--- src/rtl/stream_demux_1x2_pkg.sv ---
// stream_demux_pkg: shared types and constants for the packet-aware 1x2 stream router
package stream_demux_pkg;
  typedef enum logic [1:0] {IDLE, PKT0, PKT1} route_state_t;
  localparam int SKID_DEPTH = 2;
  localparam int DEFAULT_WIDTH = 8;
endpackage

--- src/rtl/stream_demux_1x2_if.sv ---
// stream_demux_1x2_if: valid/ready stream with packet delimiter
interface stream_demux_1x2_if
  import stream_demux_pkg::*;
#(
  parameter int WIDTH = DEFAULT_WIDTH
);
  logic valid;
  logic ready;
  logic last;
  logic [WIDTH-1:0] data;
  modport master (output valid, data, last, input ready);
  modport slave (input valid, data, last, output ready);
endinterface

--- src/rtl/stream_demux_1x2_skid_buf.sv ---
// stream_skid_buf: 2-entry FIFO with registered valid and upstream ready
module stream_skid_buf
  import stream_demux_pkg::*;
#(
  parameter int WIDTH = DEFAULT_WIDTH
) (
  input  logic             clk,
  input  logic             rst_n,
  input  logic             in_valid,
  output logic             in_ready,
  input  logic [WIDTH-1:0] in_data,
  output logic             out_valid,
  input  logic             out_ready,
  output logic [WIDTH-1:0] out_data
);
  logic [1:0] cnt, cnt_nxt;
  logic [WIDTH-1:0] ent1;
  logic push, pop;
  // occupancy after this edge drives both registered handshake flags
  always_comb begin
    push = in_valid & in_ready;
    pop = out_valid & out_ready;
    cnt_nxt = cnt + 2'(push) - 2'(pop);
  end
  // head lives in out_data, second entry in ent1; a full buffer never pushes
  always_ff @(posedge clk or negedge rst_n) begin
    if (!rst_n) begin
      cnt <= '0;
      out_valid <= 1'b0;
      in_ready <= 1'b1;
      out_data <= '0;
      ent1 <= '0;
    end else begin
      cnt <= cnt_nxt;
      out_valid <= cnt_nxt != 2'd0;
      in_ready <= cnt_nxt < 2'(SKID_DEPTH);
      if (pop && cnt == 2'd2)
        out_data <= ent1;
      else if (push && (cnt == 2'd0 || (pop && cnt == 2'd1)))
        out_data <= in_data;
      if (push && cnt == 2'd1 && !pop)
        ent1 <= in_data;
    end
  end
endmodule

--- src/rtl/stream_demux_1x2.sv ---
// stream_demux_1x2: steers whole packets to one of two skid-buffered outputs
module stream_demux_1x2
  import stream_demux_pkg::*;
#(
  parameter int WIDTH = DEFAULT_WIDTH
) (
  input logic                 clk,
  input logic                 rst_n,
  input logic                 in_sel,
  stream_demux_1x2_if.slave   in_bus,
  stream_demux_1x2_if.master  out0,
  stream_demux_1x2_if.master  out1
);
  route_state_t state;
  logic run, tgt, rdy0, rdy1, acc;
  logic [WIDTH:0] w0, w1;
  // destination is latched by the FSM after the first beat; in_sel only matters at a boundary
  always_comb begin
    tgt = state == PKT1 ? 1'b1 : state == PKT0 ? 1'b0 : in_sel;
    in_bus.ready = run & (tgt ? rdy1 : rdy0);
    acc = in_bus.valid & in_bus.ready;
    {out0.last, out0.data} = w0;
    {out1.last, out1.data} = w1;
  end
  // route FSM plus run flag that blocks acceptance in the reset-release cycle
  always_ff @(posedge clk or negedge rst_n) begin
    if (!rst_n) begin
      state <= IDLE;
      run <= 1'b0;
    end else begin
      run <= 1'b1;
      if (acc)
        state <= in_bus.last ? IDLE : tgt ? PKT1 : PKT0;
    end
  end
  stream_skid_buf #(.WIDTH(WIDTH + 1)) u_buf0 (
    .clk      (clk),
    .rst_n    (rst_n),
    .in_valid (in_bus.valid & run & ~tgt),
    .in_ready (rdy0),
    .in_data  ({in_bus.last, in_bus.data}),
    .out_valid(out0.valid),
    .out_ready(out0.ready),
    .out_data (w0)
  );
  stream_skid_buf #(.WIDTH(WIDTH + 1)) u_buf1 (
    .clk      (clk),
    .rst_n    (rst_n),
    .in_valid (in_bus.valid & run & tgt),
    .in_ready (rdy1),
    .in_data  ({in_bus.last, in_bus.data}),
    .out_valid(out1.valid),
    .out_ready(out1.ready),
    .out_data (w1)
  );
endmodule

--- src/flat_wrapper.sv ---
// flat-port wrapper written by rule: the top's interface ports become plain ports
module stream_demux_1x2_flat import stream_demux_pkg::*;
#(
  parameter int WIDTH = DEFAULT_WIDTH
)
  (clk, rst_n, in_sel, in_bus_valid, in_bus_data, in_bus_last, in_bus_ready, out0_valid, out0_data, out0_last, out0_ready, out1_valid, out1_data, out1_last, out1_ready);
  stream_demux_1x2_if #(.WIDTH(WIDTH)) in_bus_i ();
  stream_demux_1x2_if #(.WIDTH(WIDTH)) out0_i ();
  stream_demux_1x2_if #(.WIDTH(WIDTH)) out1_i ();
  input logic clk;
  input logic rst_n;
  input logic in_sel;
  input wire logic [$bits(in_bus_i.valid)-1:0] in_bus_valid;
  input wire logic [$bits(in_bus_i.data)-1:0] in_bus_data;
  input wire logic [$bits(in_bus_i.last)-1:0] in_bus_last;
  output wire logic [$bits(in_bus_i.ready)-1:0] in_bus_ready;
  output wire logic [$bits(out0_i.valid)-1:0] out0_valid;
  output wire logic [$bits(out0_i.data)-1:0] out0_data;
  output wire logic [$bits(out0_i.last)-1:0] out0_last;
  input wire logic [$bits(out0_i.ready)-1:0] out0_ready;
  output wire logic [$bits(out1_i.valid)-1:0] out1_valid;
  output wire logic [$bits(out1_i.data)-1:0] out1_data;
  output wire logic [$bits(out1_i.last)-1:0] out1_last;
  input wire logic [$bits(out1_i.ready)-1:0] out1_ready;
  assign in_bus_i.valid = in_bus_valid;
  assign in_bus_i.data = in_bus_data;
  assign in_bus_i.last = in_bus_last;
  assign in_bus_ready = in_bus_i.ready;
  assign out0_valid = out0_i.valid;
  assign out0_data = out0_i.data;
  assign out0_last = out0_i.last;
  assign out0_i.ready = out0_ready;
  assign out1_valid = out1_i.valid;
  assign out1_data = out1_i.data;
  assign out1_last = out1_i.last;
  assign out1_i.ready = out1_ready;
  stream_demux_1x2 #(.WIDTH(WIDTH)) u_core (.clk(clk), .rst_n(rst_n), .in_sel(in_sel), .in_bus(in_bus_i), .out0(out0_i), .out1(out1_i));
endmodule
--- config.mk ---
export PLATFORM = asap7
export DESIGN_NAME = stream_demux_1x2_flat
export DESIGN_NICKNAME = d
export VERILOG_FILES = /design/src/rtl/stream_demux_1x2_pkg.sv /design/src/rtl/stream_demux_1x2_if.sv /design/src/rtl/stream_demux_1x2_skid_buf.sv /design/src/rtl/stream_demux_1x2.sv /design/src/flat_wrapper.sv
export SDC_FILE = /design/constraint.sdc
export NUM_CORES = 1
export LEC_CHECK = 0
export BUFFER_PORTS_ARGS = -buffer_cell BUFx4_ASAP7_75t_R
export CORE_ASPECT_RATIO = 1.25
export CORE_MARGIN = 2
export CORE_UTILIZATION = 63
export CORNER = BC
export CTS_CLUSTER_DIAMETER = 10
export DETAILED_ROUTE_END_ITERATION = 6
export GPL_ROUTABILITY_DRIVEN = 0
export PLACE_DENSITY_LB_ADDON = 0.2
export SETUP_SLACK_MARGIN = 5.0
export SLEW_MARGIN = 20
export SYNTH_ARGS = -nofsm -noshare
export SYNTH_HDL_FRONTEND = slang
export SYNTH_SLANG_ARGS = --single-unit
--- constraint.sdc ---
# times in ps, capacitances in fF
create_clock -name clk -period 484 [get_ports clk]
set_input_delay 48.4 -clock clk [delete_from_list [all_inputs] [get_ports clk]]
set_output_delay 48.4 -clock clk [all_outputs]
set_load 3 [all_outputs]
==> results of run 1 <==
## registers in the layout (all words and copies together), names as in the netlist, 2 cells and up
register / flops
u_core.state: 2
u_core.u_buf0.cnt: 2
u_core.u_buf0.ent1: 9
u_core.u_buf0.out_data: 9
u_core.u_buf1.cnt: 2
u_core.u_buf1.ent1: 9
u_core.u_buf1.out_data: 9
## worst paths after layout
| check | depth (start not counted) | slack (ps) | from | endpoint |
|---|---|---|---|---|
| worst min register to register | 1 | 45 | u_core.state[0] | u_core.state[0] |
| max in group asynchronous | 1 | 412 | rst_n | u_core.u_buf1.in_ready |
| worst max register to register | 4 | 233 | u_core.u_buf0.cnt[0] | u_core.u_buf0.out_data[7] |
| worst min-delay path | 1 | 13 | rst_n | u_core.u_buf0.out_data[2] |
| worst max-delay path | 6 | 233 | u_core.state[0] | in_bus_ready |
| min in group clk | 2 | 19 | in_bus_last | u_core.state[0] |
## Yosys cell counts
library cell / count / area, µm²
AO21x2: 1 / 0.102
OAI21x1: 1 / 0.117
OR2x2: 1 / 0.0875
DFFASRHQNx1: 47 / 17.8
TIEHIx1: 1 / 0.0437
AND4x1: 1 / 0.102
NAND2x2: 2 / 0.292
AND3x1: 19 / 1.66
NOR2x1: 23 / 2.01
OR4x2: 1 / 0.117
OR3x2: 1 / 0.102
OA21x2: 22 / 2.25
BUFx2: 4 / 0.292
OR3x1: 1 / 0.0875
AOI21x1: 15 / 1.75
BUFx6f: 6 / 0.875
OA31x2: 1 / 0.219
OAI22x1: 2 / 0.292
BUFx3: 1 / 0.0875
INVx1: 31 / 1.36
NAND2x1: 21 / 1.84
OA22x2: 1 / 0.146
OR4x1: 5 / 0.510
XNOR2x2: 8 / 1.28
OR2x4: 1 / 0.117
AO21x1: 24 / 2.10
AOI211x1: 1 / 0.175
AND5x2: 2 / 0.583
AND2x2: 3 / 0.262
OA211x2: 3 / 0.350
OR5x1: 2 / 0.233
## per-stage QoR
| stage | instances | power [W] | hold WS, ps |
|---|---|---|---|
| 6_report | 393 | 0.000763 | 12.8 |
| 5_1_grt | 393 | 0.000791 | 14.9 |
| 4_1_cts | 393 | 0.000767 | 17.5 |
| 3_5_place_dp | 385 | 0.000684 | 45.0 |
| 3_3_place_gp | 385 | 0.000678 | 45.1 |
| 2_1_floorplan | 299 | 0.000604 | 22.6 |
## per-layer routing
metal,up-vias,wire [µm]
M7,-,0
M6,0,0
M5,0,19
M4,23,45
M3,125,355
M2,1390,217
M1,946,-
## power groups by stage
stage | Combinational, W | Sequential [W] | Clock, W
floorplan | 0.000300 | 0.000304 | 0
global placement | 0.000368 | 0.000311 | 0
detailed placement | 0.000372 | 0.000312 | 0
CTS | 0.000374 | 0.000307 | 0.0000866
global route | 0.000389 | 0.000311 | 0.0000912
finish | 0.000371 | 0.000307 | 0.0000851
## kinds of logic (layout without fill, tap and decap cells)
family / after synthesis / in the layout / share of synthesized area (%)
AO/OA/AOI/OAI: 71 / 71 / 20.1
XOR/XNOR: 8 / 8 / 3.44
buffers and inverters: 42 / 74 / 7.01
other: 1 / 48 / 0.117
flip-flops: 47 / 47 / 47.8
AND/OR/NAND/NOR: 83 / 83 / 21.5
## final cells by class
cell class | count | share of cell area (%)
clock buffer | 7 | 1.75
clock inverter | 1 | 0.165
timing repair buffer | 35 | 8.07
tie | 48 | 4.74
multi-input combinational | 162 | 37.9
inverter | 31 | 3.06
sequential | 47 | 40.2
tap | 62 | 4.08
## worst max-delay path: stages, from the launching register on
cell         delay, ps
DFFASRHQNx1         57
NOR2x1              18
OA21x2              29
NAND2x1             10
OA21x2              17
NOR2x1               7
BUFx4               22
==> flow_metrics.tcl, run 1 <==
set metrics [dict create \
    p_sw_w 0.000279 \
    drv_cap 0 \
    worstMarginPinSlew_ps 165 \
    mostFrequentLayoutCell "TIEHIx1" \
    drc_errors 0 \
    skew_ps 3.89 \
    hold_class "in -> async" \
    rows 31 \
    gr-usage-m3_pct 12.9 \
    avgSynthCellArea_um2 0.148 \
    finalSetupViolCount 0 \
    vias 2484 \
    grt.busiest_layer "M3" \
    layout_common_cells "TIEHIx1 (48), DFFASRHQNx1 (47), BUFx4 (35)" \
    status "finished, final reports clean" \
    required_ps 436 \
    max_clock_freq_ghz 3.98 \
    yosysWarnings 1 \
    min_period_over_period_pct 51.9 \
    rsz0062_at_grt "no" \
    holdBufCountCts 0 \
    report.final.slew_viol_count 0 \
    grt_overflow 0 \
    placed_area_um2 43.4 \
    synth_area_um2 37.3 \
    power.leakage_nw 21.9 \
    ant_nets 0 \
    core_um2 56.9 \
    regArea_um2 17.8 \
    final_layout_size_suffix_gt1_share_pct 27.2 \
    cts_setup_buffers 0 \
    io_pins 36 \
    drt_iter0_drc 47 \
    use_m2_pct 11.4 \
    combPwrFrac_pct 48.7 \
    p_per_area_nw_per_um2 17200 \
    path_max_fanout 7 \
    utilization_pct 77.8 \
    cts.path.max_buffers 2 \
    tns_ps 0 \
    critPathKind "reg -> out" \
    multi_input_area_um2 16.8 \
    n_fill_cell 300 \
    seq_area_frac_synth_pct 47.8 \
    port_buffers 35 \
    synthDistinctLibCells 31 \
    grt_max_degree 48 \
    worst_setup_path_end_kind "output pin" \
    hold_viol_final 0 \
    via_per_inst 6.32 \
    dp_worst_setup_slack_ps 230 \
    cp.arrival_ps 203 \
    clk_pin_slew_ps 31 \
    ir_drop_mv 2.72 \
    wl_per_cell_um 1.62 \
    diodes 0 \
    clk_latency_ps 40 \
    hpwlAfterDp_um 484 \
    h-tree-depth 2 \
    fp.dieW_um 10.9 \
    ys_ff_latch 47 \
    grt_pass1_wl_um 1080 \
    cts_resized 0 \
    p_int_w 0.000485 \
    use_m4_pct 1.81 \
    die_area_um2 137 \
    chipHeight_um 12.6 \
    numCtsBuffers 5 \
    synth_cells 252 \
    slew_headroom_pct 48.3 \
    clockPowerShare_pct 11.1 \
    wl_um 637 \
    switching_share_pct 36.5 \
    cts-root-buf "BUFx2" \
    grt_pass1_vias 2280 \
    nets 345 \
    cts.sinks 47 \
    startpoint_type "flip-flop" \
    worst_slack_ps 233 \
    syn2layout_area_growth_pct 18.9 \
    start_util_pct 65.4 \
    pwr-share-seq_pct 40.2 \
    final_cell_area_um2 44.3 \
    cts_tree "done" \
    groute.usage.overall_pct 5.74 \
    drt_pass1_iterations 3 \
    layout_min_cycle_time_ps 251 \
]
Power figures use the tool's default switching activity.
==> run 2: changes to the inputs <==
ABC_AREA = 1   (was unset)
CORE_UTILIZATION = 53   (was 63)
clock period = 230 ps   (was 484 ps; I/O delays follow)
==> flow_metrics.tcl, run 2 <==
set metrics [dict create \
    report.final.slew_viol_count 0 \
    worstSetupPathDepth 6 \
    finalSetupViolCount 0 \
    required_ps 207 \
    via_per_inst 5.93 \
    wl_um 731 \
    max_clock_freq_ghz 4.74 \
    r2r-start "u_core.state[1]" \
    cp_slowest_cell "DFFASRHQNx1" \
    syn2layout_area_growth_pct 20.7 \
    ant_nets 0 \
    clk_pin_slew_ps 33 \
    synth_cells 294 \
    power_w 0.00173 \
    cts.path.max_buffers 2 \
    synth_area_um2 41.8 \
    wl_per_cell_um 1.59 \
    yosysWarnings 1 \
    synth_top_area_share_pct 42.7 \
    mostFrequentLayoutCell "TIEHIx1" \
    rsz0062_at_grt "no" \
    h-tree-depth 2 \
    worst_setup_path_end_kind "output pin" \
    hold_viol_final 0 \
    grt_pass1_vias 2503 \
    grt_overflow 0 \
    drv_cap 0 \
    slew_headroom_pct 71.8 \
    final_layout_size_suffix_gt1_share_pct 28.1 \
    numCtsBuffers 5 \
    avgSynthCellArea_um2 0.142 \
    worst_slack_ps 19.0 \
    seq_area_frac_synth_pct 42.7 \
    p_per_area_nw_per_um2 34200 \
    yosys-top-cells-area "DFFASRHQNx1 (43%), NAND3x1 (11%), OAI21x1 (7.0%), OA21x2 (6.8%), AO21x1 (6.7%)" \
    io_pins 36 \
    layout_common_cells "TIEHIx1 (48), DFFASRHQNx1 (47), INVx1 (46)" \
    drt_iter0_drc 62 \
    cts_tree "done" \
    skew_ps 3.32 \
    hpwlAfterDp_um 547 \
    r2r_slack_ps 22 \
    worstMarginPinSlew_ps 90.1 \
    critical_path_buf_inv_count 3 \
    min_period_over_period_pct 91.7 \
    worstPathCellList "BUFx3 > NOR2x1 > INVx1 > AOI21x1 > OA21x2 > BUFx4" \
    die_area_um2 166 \
    nets 402 \
    layout_min_cycle_time_ps 211 \
    cpPeakStageDelay_ps 53 \
    ys_ff_latch 47 \
    dp_worst_setup_slack_ps 25.9 \
    grt.busiest_layer "M2" \
    vias 2728 \
    synthFlopType "DFFASRHQNx1" \
    synthDistinctLibCells 25 \
    grt_max_degree 48 \
    drt_pass1_iterations 4 \
    groute.usage.overall_pct 5.44 \
    path_delay_family "flip-flops" \
    cts_resized 0 \
    drc_errors 0 \
    cts.sinks 47 \
    use_m4_pct 1.87 \
    async_reset_ff_share_pct 100 \
    port_buffers 35 \
    diodes 0 \
    cp.arrival_ps 188 \
    use_m2_pct 11.9 \
    placed_area_um2 48.8 \
    cts-root-buf "BUFx2" \
    final_cell_area_um2 50.4 \
    chipHeight_um 13.9 \
    fp.dieW_um 11.9 \
    path_max_fanout 3 \
    worstRegToRegCells 8 \
    clk_latency_ps 40 \
    gr-usage-m3_pct 11.2 \
    start_util_pct 54.5 \
    ir_drop_mv 7.77 \
    synth_most_common_cell "DFFASRHQNx1" \
    hold_class "in -> async" \
    status "finished, final reports clean" \
    grt_pass1_wl_um 1190 \
    power.leakage_nw 24.1 \
    rows 36 \
    r2r-end "u_core.u_buf0.in_ready" \
    synth_largest_area_cell "DFFASRHQNx1" \
    tns_ps 0 \
    critPathKind "reg -> out" \
    synthTopCellsByCount "DFFASRHQNx1 (47), INVx1 (46), AO21x1 (32)" \
    startpoint_type "flip-flop" \
    crit_start "u_core.state[0]" \
    core_um2 76.6 \
]
[run 2: what timing repair did]
item,4_1_cts,5_1_grt
endpoints found under the setup margin,1,1
endpoints found under the hold margin,46,5
hold buffers,2,5
setup buffers,1,2
[run 2: stage by stage]
step	hold WS, ps	utilization, %	cells
3_5_place_dp	40.8	63.7	442
4_1_cts	0.0604	65.1	453
2_1_floorplan	-2.79	-	341
5_1_grt	0.230	65.8	460
6_report	0.291	65.8	460
3_3_place_gp	42.2	63.7	442
[run 2: cells by family after synthesis]
kind of cell	Yosys count	share of synthesized area [%]
other	1	0.105
buffers and inverters	66	9.01
XOR/XNOR	2	0.768
flip-flops	47	42.7
AO/OA/AOI/OAI	93	22.8
AND/OR/NAND/NOR	85	24.7
[run 2: layer usage]
| layer | routed length (µm) | vias to the layer above |
|---|---|---|
| M1 | - | 1085 |
| M3 | 377 | 137 |
| M5 | 26 | 0 |
| M7 | 0 | - |
| M6 | 0 | 0 |
| M4 | 72 | 23 |
| M2 | 255 | 1483 |
[run 2: cell type report]
type / instances / area (µm²)
fillers: 424 / 26.2
multi-input cells: 180 / 20.1
flip-flops and latches: 47 / 17.8
repair buffers: 52 / 4.96
inverters: 53 / 2.46
well taps: 72 / 2.10
tie cells: 48 / 2.10
clock buffers: 7 / 0.773
clock inverters: 1 / 0.0729
[run 2: worst max-delay path by stage]
stage / end / slack, ps
2_1_floorplan: u_core.u_buf0.out_data[0] / 32
3_3_place_gp: u_core.u_buf1.out_valid / 29
3_5_place_dp: u_core.u_buf0.out_data[3] / 26
4_1_cts: in_bus_ready / 10
5_1_grt: u_core.u_buf0.in_ready / 12
6_report: in_bus_ready / 19
[run 2: power by group]
| part | switching, W | internal (W) |
|---|---|---|
| combinational | 0.000558 | 0.000410 |
| sequential | 0.0000629 | 0.000512 |
| clock | 0.000100 | 0.0000813 |
==> run 3: changes to the inputs <==
ABC_AREA = unset   (was 1)
==> flow_metrics.tcl, run 3 (synthesized netlist as in run 1, its figures left out) <==
set metrics [dict create \
    clk_pin_slew_ps 30 \
    hpwlAfterDp_um 490 \
    rsz0062_at_grt "no" \
    via_per_inst 6.10 \
    core_um2 67.9 \
    hold_viol_final 0 \
    drt_iter0_drc 50 \
    cp.arrival_ps 191 \
    drt_pass1_iterations 3 \
    hold_class "in -> reg" \
    cts.path.max_buffers 2 \
    final_layout_size_suffix_gt1_share_pct 31.5 \
    wl_um 669 \
    n_fill_cell 365 \
    chipHeight_um 13.4 \
    p_per_area_nw_per_um2 35600 \
    grt_max_degree 48 \
    nets 366 \
    io_pins 36 \
    numCtsBuffers 5 \
    layout_common_cells "TIEHIx1 (48), DFFASRHQNx1 (47), BUFx4 (35)" \
    report.final.slew_viol_count 0 \
    worstMarginPinSlew_ps 104 \
    critPathKind "reg -> out" \
    worst_setup_path_end_kind "output pin" \
    ant_nets 0 \
    drv_cap 0 \
    slew_headroom_pct 67.3 \
    grt_pass1_wl_um 1120 \
    power.leakage_nw 23.6 \
    finalSetupViolCount 0 \
    crit_start "u_core.state[0]" \
    hp-start "in_bus_last" \
    rows 34 \
    h-tree-depth 2 \
    grt_pass1_vias 2344 \
    syn2layout_area_growth_pct 24.1 \
    cts_resized 0 \
    status "finished, final reports clean" \
    r2r-start "u_core.state[0]" \
    start_util_pct 54.9 \
    clk_latency_ps 41 \
    cts-root-buf "BUFx2" \
    cts_tree "done" \
    die_area_um2 154 \
    layout_min_cycle_time_ps 214 \
    port_buffers 35 \
    groute.usage.overall_pct 5.43 \
    skew_ps 3.93 \
    ir_drop_mv 7.21 \
    startpoint_type "flip-flop" \
    grt_overflow 0 \
    gr-usage-m3_pct 11.7 \
    required_ps 207 \
    mostFrequentLayoutCell "TIEHIx1" \
    power_w 0.00165 \
    max_clock_freq_ghz 4.66 \
    diodes 0 \
    fp.dieW_um 11.5 \
    use_m2_pct 11.3 \
    vias 2563 \
    grt.busiest_layer "M3" \
    path_max_fanout 4 \
    wl_per_cell_um 1.59 \
    tns_ps 0 \
    use_m4_pct 1.64 \
    cts.sinks 47 \
    drc_errors 0 \
    min_period_over_period_pct 93.2 \
]
run 3: critical path: stages (launching register included):
cell and delay (ps):
DFFASRHQNx1 54, NOR2x1 17, OA21x2 25, NAND2x1 9
OA21x2 17, NOR2x1 7, BUFx4 22
run 3: stage by stage:
stage	std cells	hold WS, ps	setup WS (ps)	cell area, µm²	utilization (%)
CTS	413	0.0671	9.30	45.7	67.3
global route	420	2.43	6.26	46.2	68.1
floorplan	299	-2.79	38.0	39.3	-
finish	420	5.08	15.6	46.2	68.1
detailed placement	398	40.6	31.8	44.3	65.3
global placement	398	40.5	35.1	44.3	65.3
run 3: where the power goes:
part           switching [W]  internal, W
clock               0.000100    0.0000813
sequential         0.0000972     0.000528
combinational       0.000398     0.000441
total               0.000596      0.00105
run 3: routing by layer:
layer,vias to the layer above,part of all wire [%],wire [µm]
M7,-,0,0
M6,0,0,0
M5,0,3.0,20
M4,27,6.1,41
M3,108,55,366
M2,1440,36,240
M1,988,-,-
run 3: layout make-up:
type	count	area, µm²	share of cell area [%]
sequential	47	17.8	38.5
multi-input combinational	162	16.8	36.3
timing repair buffer	56	5.37	11.6
tie	48	2.10	4.54
tap	68	1.98	4.29
inverter	31	1.36	2.93
clock buffer	7	0.773	1.67
clock inverter	1	0.0729	0.158
run 3: final timing paths:
path                                                  end  slack [ps]  depth (start not counted)
max in group asynchronous          u_core.u_buf1.in_ready         162                          3
worst min-delay path                      u_core.state[0]           5                          3
worst max-delay path                         in_bus_ready          16                          6
worst max register to register  u_core.u_buf1.out_data[8]          21                          7
worst min register to register            u_core.state[1]          49                          1
min in group asynchronous       u_core.u_buf0.out_data[3]           7                          3
run 3: timing repair:
item / in CTS / in global routing
endpoints found under the hold margin: 55 / 10
hold buffers: 6 / 5
setup buffers: 1 / 2
setup endpoints to repair: 1 / 1
